## src/rtl/pyjamask96_pkg.sv

```systemverilog
// Shared types and constants for the pyjamask96 loader: FSM states,
// block/key sizes and default handshake timing.
package pyjamask96_pkg;

  typedef enum logic [2:0] {
    ST_IDLE,
    ST_LOAD,
    ST_GAP,
    ST_START,
    ST_WAIT_V,
    ST_DRAIN
  } state_t;

  localparam int PJ96_BLOCK_BYTES  = 12;
  localparam int PJ96_KEY_BYTES    = 16;
  localparam int PJ96_GAP_CYCLES   = 1;
  localparam int PJ96_START_CYCLES = 2;

endpackage

```

## src/rtl/pyjamask96_loader.sv

```systemverilog
// Serialises one 96-bit block and one 128-bit key into the pyjamask96 core's
// byte-wide load protocol, strobes start and waits for the result window.
module pyjamask96_loader
  import pyjamask96_pkg::*;
#(
  parameter int GAP_CYCLES   = PJ96_GAP_CYCLES,
  parameter int START_CYCLES = PJ96_START_CYCLES
) (
  input  logic                          clk,
  input  logic                          reset,
  input  logic                          in_valid,
  output logic                          in_ready,
  input  logic [8*PJ96_BLOCK_BYTES-1:0] block_in,
  input  logic [8*PJ96_KEY_BYTES-1:0]   key_in,
  output logic                          load,
  output logic                          start,
  output logic [7:0]                    byte_in,
  output logic [7:0]                    byte_key_in,
  input  logic                          core_valid,
  output logic                          busy,
  output logic                          done
);

  localparam int BLOCK_W = 8 * PJ96_BLOCK_BYTES;
  localparam int KEY_W   = 8 * PJ96_KEY_BYTES;
  localparam int CNT_W   = 8;
  localparam logic [CNT_W-1:0] GAP_LAST   = CNT_W'(GAP_CYCLES - 1);
  localparam logic [CNT_W-1:0] START_LAST = CNT_W'(START_CYCLES - 1);

  state_t             state, nxt_state;
  logic [BLOCK_W-1:0] blk_q, nxt_blk;
  logic [KEY_W-1:0]   key_q, nxt_key;
  logic [3:0]         idx, nxt_idx;
  logic [CNT_W-1:0]   cnt, nxt_cnt;
  logic               nxt_done;

  logic [KEY_W-1:0]   blk_pad;
  logic               load_d, start_d, busy_d, done_d, in_ready_d;
  logic [7:0]         byte_in_d, byte_key_d;

  always_ff @(posedge clk) begin
    if (reset) begin
      state <= ST_IDLE;
      idx   <= '0;
      cnt   <= '0;
      blk_q <= '0;
      key_q <= '0;
    end else begin
      state <= nxt_state;
      idx   <= nxt_idx;
      cnt   <= nxt_cnt;
      blk_q <= nxt_blk;
      key_q <= nxt_key;
    end
  end

  always_comb begin
    nxt_state = state;
    nxt_idx   = idx;
    nxt_cnt   = cnt;
    nxt_blk   = blk_q;
    nxt_key   = key_q;
    nxt_done  = 1'b0;
    case (state)
      ST_IDLE: begin
        if (in_valid && in_ready) begin
          nxt_state = ST_LOAD;
          nxt_idx   = '0;
          nxt_blk   = block_in;
          nxt_key   = key_in;
        end
      end
      ST_LOAD: begin
        if (idx == 4'd15) begin
          nxt_state = ST_GAP;
          nxt_cnt   = '0;
        end else begin
          nxt_idx = idx + 4'd1;
        end
      end
      ST_GAP: begin
        if (cnt == GAP_LAST) begin
          nxt_state = ST_START;
          nxt_cnt   = '0;
        end else begin
          nxt_cnt = cnt + CNT_W'(1);
        end
      end
      ST_START: begin
        if (cnt == START_LAST) begin
          nxt_state = ST_WAIT_V;
        end else begin
          nxt_cnt = cnt + CNT_W'(1);
        end
      end
      ST_WAIT_V: begin
        if (core_valid) begin
          nxt_state = ST_DRAIN;
        end
      end
      ST_DRAIN: begin
        if (!core_valid) begin
          nxt_state = ST_IDLE;
          nxt_done  = 1'b1;
        end
      end
      default: nxt_state = ST_IDLE;
    endcase
  end

  // Outputs are decoded from the next state so the registered copies line up
  // with the state they describe; the block is zero-padded so bytes 12..15 read 0.
  always_comb begin
    blk_pad    = {{(KEY_W - BLOCK_W){1'b0}}, nxt_blk};
    load_d     = (nxt_state == ST_LOAD);
    start_d    = (nxt_state == ST_START);
    byte_in_d  = load_d ? blk_pad[{nxt_idx, 3'b000} +: 8] : 8'h00;
    byte_key_d = load_d ? nxt_key[{nxt_idx, 3'b000} +: 8] : 8'h00;
    busy_d     = (nxt_state != ST_IDLE);
    done_d     = nxt_done;
    // Holding in_ready low in the done cycle gives upstream one quiet cycle.
    in_ready_d = (nxt_state == ST_IDLE) && (state == ST_IDLE);
  end

  always_ff @(posedge clk) begin
    if (reset) begin
      in_ready    <= 1'b0;
      load        <= 1'b0;
      start       <= 1'b0;
      byte_in     <= 8'h00;
      byte_key_in <= 8'h00;
      busy        <= 1'b0;
      done        <= 1'b0;
    end else begin
      in_ready    <= in_ready_d;
      load        <= load_d;
      start       <= start_d;
      byte_in     <= byte_in_d;
      byte_key_in <= byte_key_d;
      busy        <= busy_d;
      done        <= done_d;
    end
  end

endmodule

```

## config.mk

```make
export PLATFORM = asap7
export DESIGN_NAME = pyjamask96_loader
export DESIGN_NICKNAME = d
export VERILOG_FILES = /design/src/rtl/pyjamask96_pkg.sv /design/src/rtl/pyjamask96_loader.sv
export SDC_FILE = /design/constraint.sdc
export NUM_CORES = 1
export LEC_CHECK = 0
export ABC_CLOCK_PERIOD_IN_PS = 370
export BUFFER_PORTS_ARGS = -buffer_cell BUFx2_ASAP7_75t_R
export CAP_MARGIN = 20
export CORE_ASPECT_RATIO = 0.7
export CORE_MARGIN = 2.5
export CORE_UTILIZATION = 58
export CORNER = TC
export CTS_CLUSTER_SIZE = 10
export DETAILED_ROUTE_END_ITERATION = 8
export HOLD_SLACK_MARGIN = 8.0
export PLACE_DENSITY = 0.87
export SLEW_MARGIN = 20
export SYNTH_ARGS = -nofsm -noshare
export SYNTH_HDL_FRONTEND = slang
export SYNTH_SLANG_ARGS = --single-unit
```

## constraint.sdc

```tcl
# times in ps, capacitances in fF
create_clock -name clk -period 370 [get_ports clk]
set_input_delay 0 -clock clk [delete_from_list [all_inputs] [get_ports clk]]
set_output_delay 0 -clock clk [all_outputs]
set_load 5 [all_outputs]
```

==> impl_metrics.ini, run 1 <==
[run_status]
status = complete, but fails checks
failed_checks = hold timing, setup timing

[pwr]
p_clk_share_pct = 33.0
switching_power_uw = 764
pwr-share-seq_pct = 37.8
p_leak_nw = 279
p_per_area_nw_per_um2 = 8900
swShare_pct = 29.4
p_comb_share_pct = 29.1
internal_power_mw = 1.84
ir_worst_vdd_mv = 5.26

[placement]
port_buffers = 248
post-place-ws_ps = -5.49
dp.cells = 1827
postPlaceCellArea_sq_um = 221
gp_congestion = 0.600
hpwl_mm = 4.02

[clock_network]
cts_made_buffers = 29
cts_max_level = 1
cts.sinks = 260
cts_tree = done
clkLatencyLatePin_ps = 104
clock_path_buffers = 3
clk_pin_slew_ps = 14
cts_root_buf = BUFx8

[detailed_routing]
wl_m4_mm = 1.46
wirelength_m2_mm = 2.17
routed-wl-m3_mm = 3.87
firstDrtPassIters = 5
wirelength_mm = 8.12
viasPerCell = 8.42
drc = 0
drtIter0Drc = 667
ant_nets = 0
vias = 22628
route.detailed.wl_per_inst_microns = 3.02

[timing]
finalCritPeriodShare_pct = 105
fin_crit_ps = 387
tightest_slew_ps = 213
hold_viol = 115
fin_setup_tns_ps = -237
setup_ws_ps = -17.4
finClkSkew_ps = 13.9
slew_headroom_pct = 33.4
slew_violations = 0
hold_slack_ps = -29.0
rsz0062_at_grt = true
fmaxAchievable_mhz = 2580
finalSetupViolCount = 34

[global_routing]
grt_pass1_vias = 16473
grt_max_degree = 105
grt_overflow = 0
grt_pass1_wl_mm = 9.05
grt_util_all_layers_pct = 12.2

[layout]
drive_gt1_share_pct = 57.6
fill_cells = 976
finalNonFillerCells = 2689
antenna_cells = 0
synthToLayoutAreaGrowth_pct = 42.5
fin_nets = 2804
finalInstanceArea_sq_um = 292

[floorplanning]
ios = 249
fp-row-count = 57
start_util_pct = 59.5
design.core.area_sq_um = 345
die_w_microns = 27.5
design.die.area_sq_um = 570
die-height_microns = 20.7

[logic_synthesis]
ys.flop_type = DFFHQNx1
syn-mean-instance-area_sq_um = 0.132
ys_seq_area_share_pct = 37.0
synth_area_sq_um = 205
ys_ff_latch = 260
synth_top_cell_by_area = DFFHQNx1
syn_nets = 1781
ys_warn_count = 1
synth.top_cells.by_area = DFFHQNx1 37%, OA211x2 8.4%, NAND2x1 7.2%
synth_cell_types = 37
synth_top_area_share_pct = 37.0
synthArstFlopShare_pct = 0
syn-instance-count = 1553

[setup_path]
r2r_end = byte_in[2]$_SDFF_PP0_
path_max_fanout = 72
r2r_cells = 8
r2r-start = state[0]$_SDFF_PP0_
rrSetupSlack_ps = -17
required_ps = 460
cp-start-kind = flop
endpoint_kind = flop
criticalPathCategory = reg -> reg
cp.arrival_ps = 477

[job]
max_cap_viol_count = 0

[hold_path]
hold_depth = 4
min_from = block_in[7]
holdPathEnd = blk_q[7]$_SDFF_PP0_
worstHoldPathType = in -> reg
cells by family (layout without fill, tap and decap cells):
family          Yosys count  after routing  synth area share, %
buf+inv                 269           1290                 8.68
compound gates          569            569                 34.3
simple gates            455            456                 20.1
flops                   260            260                 37.0
registers in the layout, indices dropped and copies added, names as in the netlist, 3 cells and up:
name,count
blk_q,96
byte_in,8
byte_key_in,8
cnt,8
idx,4
key_q,128
state,3
worst max-delay path, stage by stage, from the launching register on:
cell and delay, ps:
DFFHQNx2 75, AND3x4 39, AND3x4 38, BUFx12f 30, AND2x2 44, OR3x1 31, AO21x1 21, OA211x2 35
OR3x1 31
worst max path at each step:
stage / slack (ps) / to / startpoint / depth (start not counted)
final: -17 / byte_in[2]$_SDFF_PP0_ / state[0]$_SDFF_PP0_ / 8
after global routing: -14 / byte_key_in[5]$_SDFF_PP0_ / state[1]$_SDFF_PP0_ / 8
after CTS: 0.4 / byte_key_in[6]$_SDFF_PP0_ / idx[0]$_SDFF_PP0_ / 9
after detailed placement: -5 / byte_in[4]$_SDFF_PP0_ / state[2]$_SDFF_PP0_ / 8
after global placement: 2 / byte_in[4]$_SDFF_PP0_ / state[2]$_SDFF_PP0_ / 8
after floorplan: 22 / byte_key_in[6]$_SDFF_PP0_ / idx[0]$_SDFF_PP0_ / 10
cells in the mapped netlist (6+ instances only):
cell	n
AND3x1	33
AO21x1	120
NOR2x1	60
BUFx3	14
AO22x1	34
OA31x2	9
AOI211x1	70
OA211x2	148
OA21x2	28
AO221x1	54
AO32x1	29
OR3x1	26
AOI22x1	6
OR2x2	13
AND4x1	42
DFFHQNx1	260
INVx1	114
OR4x1	19
AND2x2	86
NAND2x1	170
BUFx2	126
OAI21x1	15
AOI21x1	44
metrics by stage:
stage	total power, mW	utilization, %
finish	2.60	84.8
global route	2.63	84.8
global placement	1.53	64.2
detailed placement	1.54	64.2
floorplan	1.44	-
CTS	2.44	74.7
cell type report:
| cell class | instances | area (sq um) | area share, % |
|---|---|---|---|
| Clock inverter | 1 | 0.146 | 0.0499 |
| Timing Repair Buffer | 1145 | 86.9 | 29.7 |
| Multi-Input combinational cell | 1025 | 112 | 38.4 |
| Clock buffer | 29 | 8.86 | 3.03 |
| Tap cell | 114 | 3.32 | 1.14 |
| Sequential cell | 260 | 75.9 | 25.9 |
| Inverter | 115 | 5.10 | 1.74 |
repair_timing:
item	4_1_cts	5_1_grt
endpoints found under the setup margin	10	34
pin swaps	0	6
resized for setup	7	27
setup buffers	0	5
hold endpoints to repair	252	244
gates cloned	0	4
hold buffers	373	450
layout by cell type (no fill, tap or decap), types with 6 or more instances in the layout:
cell      instances
AO32x1           29
AND3x1           32
OR2x2            13
AOI211x1         70
AO221x1          54
OA211x2         148
OR4x1            19
OA31x2            9
NAND2x1         170
AND2x2           83
BUFx16f          27
INVx1           112
OAI21x1          15
AOI21x1          44
AOI22x1           6
AO22x1           28
AND4x1           42
AO22x2            6
OR3x1            25
BUFx2          1070
AO21x1          119
BUFx3            49
BUFx6f           14
NOR2x1           59
OA21x2           28
DFFHQNx1        257
power by group through the flow:
stage | registers, mW | logic [mW] | clock network [mW]
after floorplan | 0.991 | 0.447 | 0
after global placement | 0.999 | 0.535 | 0
after detailed placement | 0.999 | 0.540 | 0
after CTS | 0.980 | 0.618 | 0.838
after global routing | 0.986 | 0.771 | 0.873
final | 0.985 | 0.759 | 0.860
routing by layer:
layer / track usage, % / up-vias / part of all wire (%)
M2: 27.1 / 11218 / 27
M3: 23.1 / 3118 / 48
M5: 4.42 / 20 / 7.5
M1: - / 7640 / -
M7: 0 / - / 0.049
M4: 4.96 / 630 / 18
M6: 0 / 2 / 0.037
No activity file was read; power rests on OpenSTA's default activity.
==> run 2, diff against run 1 <==
--- a/config.mk
+++ b/config.mk
@@ -7,10 +7,11 @@
 export LEC_CHECK = 0
 export ABC_CLOCK_PERIOD_IN_PS = 370
 export BUFFER_PORTS_ARGS = -buffer_cell BUFx2_ASAP7_75t_R
-export CAP_MARGIN = 20
+export CELL_PAD_IN_SITES_DETAIL_PLACEMENT = 1
+export CELL_PAD_IN_SITES_GLOBAL_PLACEMENT = 2
 export CORE_ASPECT_RATIO = 0.7
 export CORE_MARGIN = 2.5
-export CORE_UTILIZATION = 58
+export CORE_UTILIZATION = 38
 export CORNER = TC
 export CTS_CLUSTER_SIZE = 10
 export DETAILED_ROUTE_END_ITERATION = 8
==> impl_metrics.ini, run 2 (synthesis results as in run 1) <==
[detailed_routing]
drtIter0Drc = 520
viasPerCell = 7.44
firstDrtPassIters = 4
drc = 0
ant_nets = 0
route.detailed.wl_per_inst_microns = 2.91
vias = 20730
wirelength_mm = 8.11

[layout]
antenna_cells = 0
finalNonFillerCells = 2785
reg.largest.list = key_q: 128 flops, blk_q: 96 flops
fill_cells = 3977
finalInstanceArea_sq_um = 296
layout_commonest_cell = BUFx2
postLayoutCoreUtil_pct = 55.8
synthToLayoutAreaGrowth_pct = 44.5
regMostFlops = key_q
fin_nets = 2837
final_cell_mix = 1102 x BUFx2, 260 x DFFHQNx1, 170 x NAND2x1, 148 x OA211x2, 120 x AO21x1
drive_gt1_share_pct = 57.7
largest_reg_flops = 128

[global_routing]
use_m3_pct = 17.9
grt_max_degree = 86
grt-busiest-layer = M2
grt_pass1_wl_mm = 9.85
use_m4_pct = 3.67
grt_pass1_vias = 17060
m2_usage_pct = 22.5
grt_util_all_layers_pct = 9.66
grt_overflow = 0

[setup_path]
cp.arrival_ps = 454
cp-start-kind = flop
path_max_fanout = 41
required_ps = 457
endpoint_kind = flop
criticalPathCategory = reg -> reg
rrSetupSlack_ps = 3

[timing]
finalCritPeriodShare_pct = 99.2
finalSetupViolCount = 0
setup_ws_ps = 2.83
slew_violations = 0
fin_crit_ps = 367
fmaxAchievable_mhz = 2720
slew_headroom_pct = 28.6
tightest_slew_ps = 228
fin_setup_tns_ps = 0
hold_viol = 102
hold_slack_ps = -30.5
finClkSkew_ps = 11.4

[placement]
post-place-ws_ps = 6.77
postPlaceCellArea_sq_um = 223
port_buffers = 248
gp_congestion = 0.587
hpwl_mm = 4.69
dp.cells = 1893

[pwr]
total_power_mw = 2.58
p_clk_share_pct = 32.8
pwr-share-seq_pct = 38.1
ir_worst_vdd_mv = 4.36
p_comb_share_pct = 29.2
internal_power_mw = 1.84
p_per_area_nw_per_um2 = 8710
switching_power_uw = 743
swShare_pct = 28.8
p_leak_nw = 279

[floorplanning]
design.core.area_sq_um = 531
design.die.area_sq_um = 801
die_w_microns = 32.8
die-height_microns = 24.4
ios = 249
fp-row-count = 71
start_util_pct = 38.6

[clock_network]
cts_max_level = 1
cts_made_buffers = 29
cts_root_buf = BUFx8
clk_pin_slew_ps = 12
cts_tree = done
cts.sinks = 260
clock_path_buffers = 3
clkLatencyLatePin_ps = 100

[run_status]
failed_checks = hold timing
status = complete, but fails checks

[job]
max_cap_viol_count = 0

[hold_path]
worstHoldPathType = in -> reg
## run 2: changes by cell type in the layout (fill, tap and decap cells not counted), moves of 2 or more
cell      change
AND2x2        +3
AND2x4        -3
AO22x1        +6
AO22x2        -6
BUFx12f       +2
BUFx2        +32
BUFx3         -3
BUFx4f        -2
BUFx6f        +4
DFFHQNx1      +3
DFFHQNx2      -3
## run 2: metal layers
metal | wire length (microns) | part of all wire, %
M7 | 0 | 0
M4 | 1020 | 13
M2 | 2770 | 34
M5 | 454 | 5.6
M6 | 1 | 0.012
M3 | 3860 | 48
## run 2: power by group through the flow
| stage | sequential (mW) | clock (mW) | combinational (mW) |
|---|---|---|---|
| 2_1_floorplan | 0.991 | 0 | 0.447 |
| 3_3_place_gp | 1.00 | 0 | 0.549 |
| 3_5_place_dp | 1.00 | 0 | 0.552 |
| 4_1_cts | 0.980 | 0.841 | 0.631 |
| 5_1_grt | 0.985 | 0.873 | 0.779 |
| 6_report | 0.983 | 0.847 | 0.753 |
## run 2: area by class of cell
cell class,instances,area (sq um),area share [%]
clock buffers,29,8.86,2.99
inverters,115,5.10,1.72
multi-input cells,1024,112,37.7
flip-flops and latches,260,75.8,25.6
well taps,178,5.19,1.75
repair buffers,1179,89.8,30.3
## run 2: what timing repair did
action                                  CTS  global route
hold endpoints to repair                253           251
endpoints found under the setup margin    0            80
hold buffers                            387           468
setup buffers                             0             6
gates resized for setup                   0            22
## run 2: worst max-delay path, stage by stage (launching register included)
cell and delay [ps]:
DFFHQNx1 64, BUFx3 30, NAND2x1 20, OA21x2 35, NOR3x1 23, BUFx10 35
OR3x1 40, AO21x1 20, OA211x2 38, OR3x1 32
## run 2: worst paths after layout
check,start,endpoint,cells past startpoint
max,state[2]$_SDFF_PP0_,byte_in[0]$_SDFF_PP0_,9
min,key_in[34],key_q[34]$_SDFF_PP0_,4
max reg2reg,state[2]$_SDFF_PP0_,byte_in[0]$_SDFF_PP0_,9
min reg2reg,key_q[99]$_SDFF_PP0_,key_q[99]$_SDFF_PP0_,1
==> run 3, diff against run 2 <==
--- a/config.mk
+++ b/config.mk
@@ -6,17 +6,18 @@
 export NUM_CORES = 1
 export LEC_CHECK = 0
 export ABC_CLOCK_PERIOD_IN_PS = 370
-export BUFFER_PORTS_ARGS = -buffer_cell BUFx2_ASAP7_75t_R
 export CELL_PAD_IN_SITES_DETAIL_PLACEMENT = 1
 export CELL_PAD_IN_SITES_GLOBAL_PLACEMENT = 2
 export CORE_ASPECT_RATIO = 0.7
 export CORE_MARGIN = 2.5
-export CORE_UTILIZATION = 38
+export CORE_UTILIZATION = 42
 export CORNER = TC
+export CTS_BUF_LIST = BUFx8_ASAP7_75t_R BUFx16f_ASAP7_75t_R
 export CTS_CLUSTER_SIZE = 10
 export DETAILED_ROUTE_END_ITERATION = 8
+export DONT_BUFFER_PORTS = 1
 export HOLD_SLACK_MARGIN = 8.0
-export PLACE_DENSITY = 0.87
+export PLACE_DENSITY = 0.88
 export SLEW_MARGIN = 20
 export SYNTH_ARGS = -nofsm -noshare
 export SYNTH_HDL_FRONTEND = slang
==> impl_metrics.ini, run 3 (synthesis results as in run 1) <==
[timing]
finalCritPeriodShare_pct = 103
fin_setup_tns_ps = -224
fin_crit_ps = 383
fmaxAchievable_mhz = 2610
hold_viol = 187
finClkSkew_ps = 12.3
rsz0062_at_grt = true
finalSetupViolCount = 36
tightest_slew_ps = 192
setup_ws_ps = -12.7
slew_headroom_pct = 39.9
slew_violations = 0
hold_slack_ps = -53.6

[clock_network]
cts.sinks = 260
cts_made_buffers = 29
clk_pin_slew_ps = 12
clkLatencyLatePin_ps = 100
cts_tree = done
cts_max_level = 1
clock_path_buffers = 3
cts_root_buf = BUFx8

[floorplanning]
ios = 249
design.die.area_sq_um = 738
die-height_microns = 23.5
start_util_pct = 43.0
die_w_microns = 31.4
design.core.area_sq_um = 477
fp-row-count = 67

[layout]
antenna_cells = 0
fill_cells = 3434
fin_nets = 2514
postLayoutCoreUtil_pct = 57.7
synthToLayoutAreaGrowth_pct = 34.2
layout_commonest_cell = BUFx2
regMostFlops = key_q
drive_gt1_share_pct = 52.3
final_cell_mix = 747 x BUFx2, 260 x DFFHQNx1, 168 x NAND2x1, 148 x OA211x2, 120 x AO21x1
finalInstanceArea_sq_um = 275
largest_reg_flops = 128
reg.largest.list = key_q: 128 flops, blk_q: 96 flops

[placement]
port_buffers = 0
postPlaceCellArea_sq_um = 206
hpwl_mm = 4.43
gp_congestion = 0.582

[pwr]
ir_worst_vdd_mv = 3.66
p_per_area_nw_per_um2 = 9210
p_leak_nw = 265

[global_routing]
grt_pass1_vias = 15865
grt_util_all_layers_pct = 9.79
grt_max_degree = 77
grt_pass1_wl_mm = 9.29
grt_overflow = 0

[run_status]
failed_checks = hold timing, setup timing
status = complete, but fails checks

[setup_path]
endpoint_kind = flop
cp-start-kind = flop
cpPeakStageDelay_ps = 63
cp.arrival_ps = 465
required_ps = 452
crit_chain = BUFx3 -> BUFx3 -> NAND3x1 -> OR3x2 -> BUFx12f -> BUFx12f -> BUFx24 -> NAND2x1 -> OA211x2
criticalPathCategory = reg -> reg
path_max_fanout = 72
cpMaxStageDelayCell = DFFHQNx1

[detailed_routing]
ant_nets = 0
drc = 0
firstDrtPassIters = 4
wirelength_mm = 7.63
vias = 19543
route.detailed.wl_per_inst_microns = 3.11
viasPerCell = 7.97
drtIter0Drc = 498

[job]
max_cap_viol_count = 0

[hold_path]
worstHoldPathType = in -> reg
==> run 3: where the power goes <==
| group | leakage (nW) | switching [mW] | internal [mW] |
|---|---|---|---|
| registers | 58.0 | 0.0486 | 0.934 |
| clock network | 14.0 | 0.342 | 0.506 |
| logic | 193 | 0.337 | 0.368 |
| total | 265 | 0.728 | 1.81 |
==> run 3: path summary, 6_finish.rpt <==
kind,cells past startpoint,start,endpoint,slack (ps)
min,3,block_in[12],blk_q[12]$_SDFF_PP0_,-54
max,9,state[2]$_SDFF_PP0_,blk_q[83]$_SDFF_PP0_,-13
min reg2reg,1,key_q[99]$_SDFF_PP0_,key_q[99]$_SDFF_PP0_,61
max reg2reg,9,state[2]$_SDFF_PP0_,blk_q[83]$_SDFF_PP0_,-13
==> run 3: layout make-up <==
cell class | instances | area, sq um | share of cell area (%)
inverters | 115 | 5.10 | 1.85
repair buffers | 856 | 67.7 | 24.6
multi-input cells | 1024 | 113 | 41.0
well taps | 168 | 4.90 | 1.78
clock buffers | 29 | 8.86 | 3.22
flip-flops and latches | 260 | 75.8 | 27.5
==> run 3: routing by layer <==
metal,GRT usage (%),vias to the layer above,wire [microns]
M1,-,7057,-
M2,22.4,10647,2650
M3,17.9,1529,3590
M4,3.77,304,894
M5,3.83,4,493
M6,0,2,1
M7,0,-,1
==> run 3: through the flow <==
stage                     setup slack (ps)  total power, mW  cells
after floorplan                       21.6             1.44   1553
after global placement                3.55             1.49   1642
after detailed placement            -0.979             1.50   1642
after CTS                             1.99             2.40   2013
after global routing                 -11.1             2.59   2452
final                                -12.7             2.53   2452
==> run 3: worst max-delay path, delay by kind of cell (launching register included) <==
family          cells  cell delay [ps]
flops               1               63
buf+inv             5              131
compound gates      1               32
simple gates        3               93
==> run 3: what timing repair did <==
action	CTS	global route
hold buffers	338	412
cloned	0	2
endpoints found under the setup margin	8	15
endpoints found under the hold margin	256	238
pin swaps	0	13
setup buffers	4	25
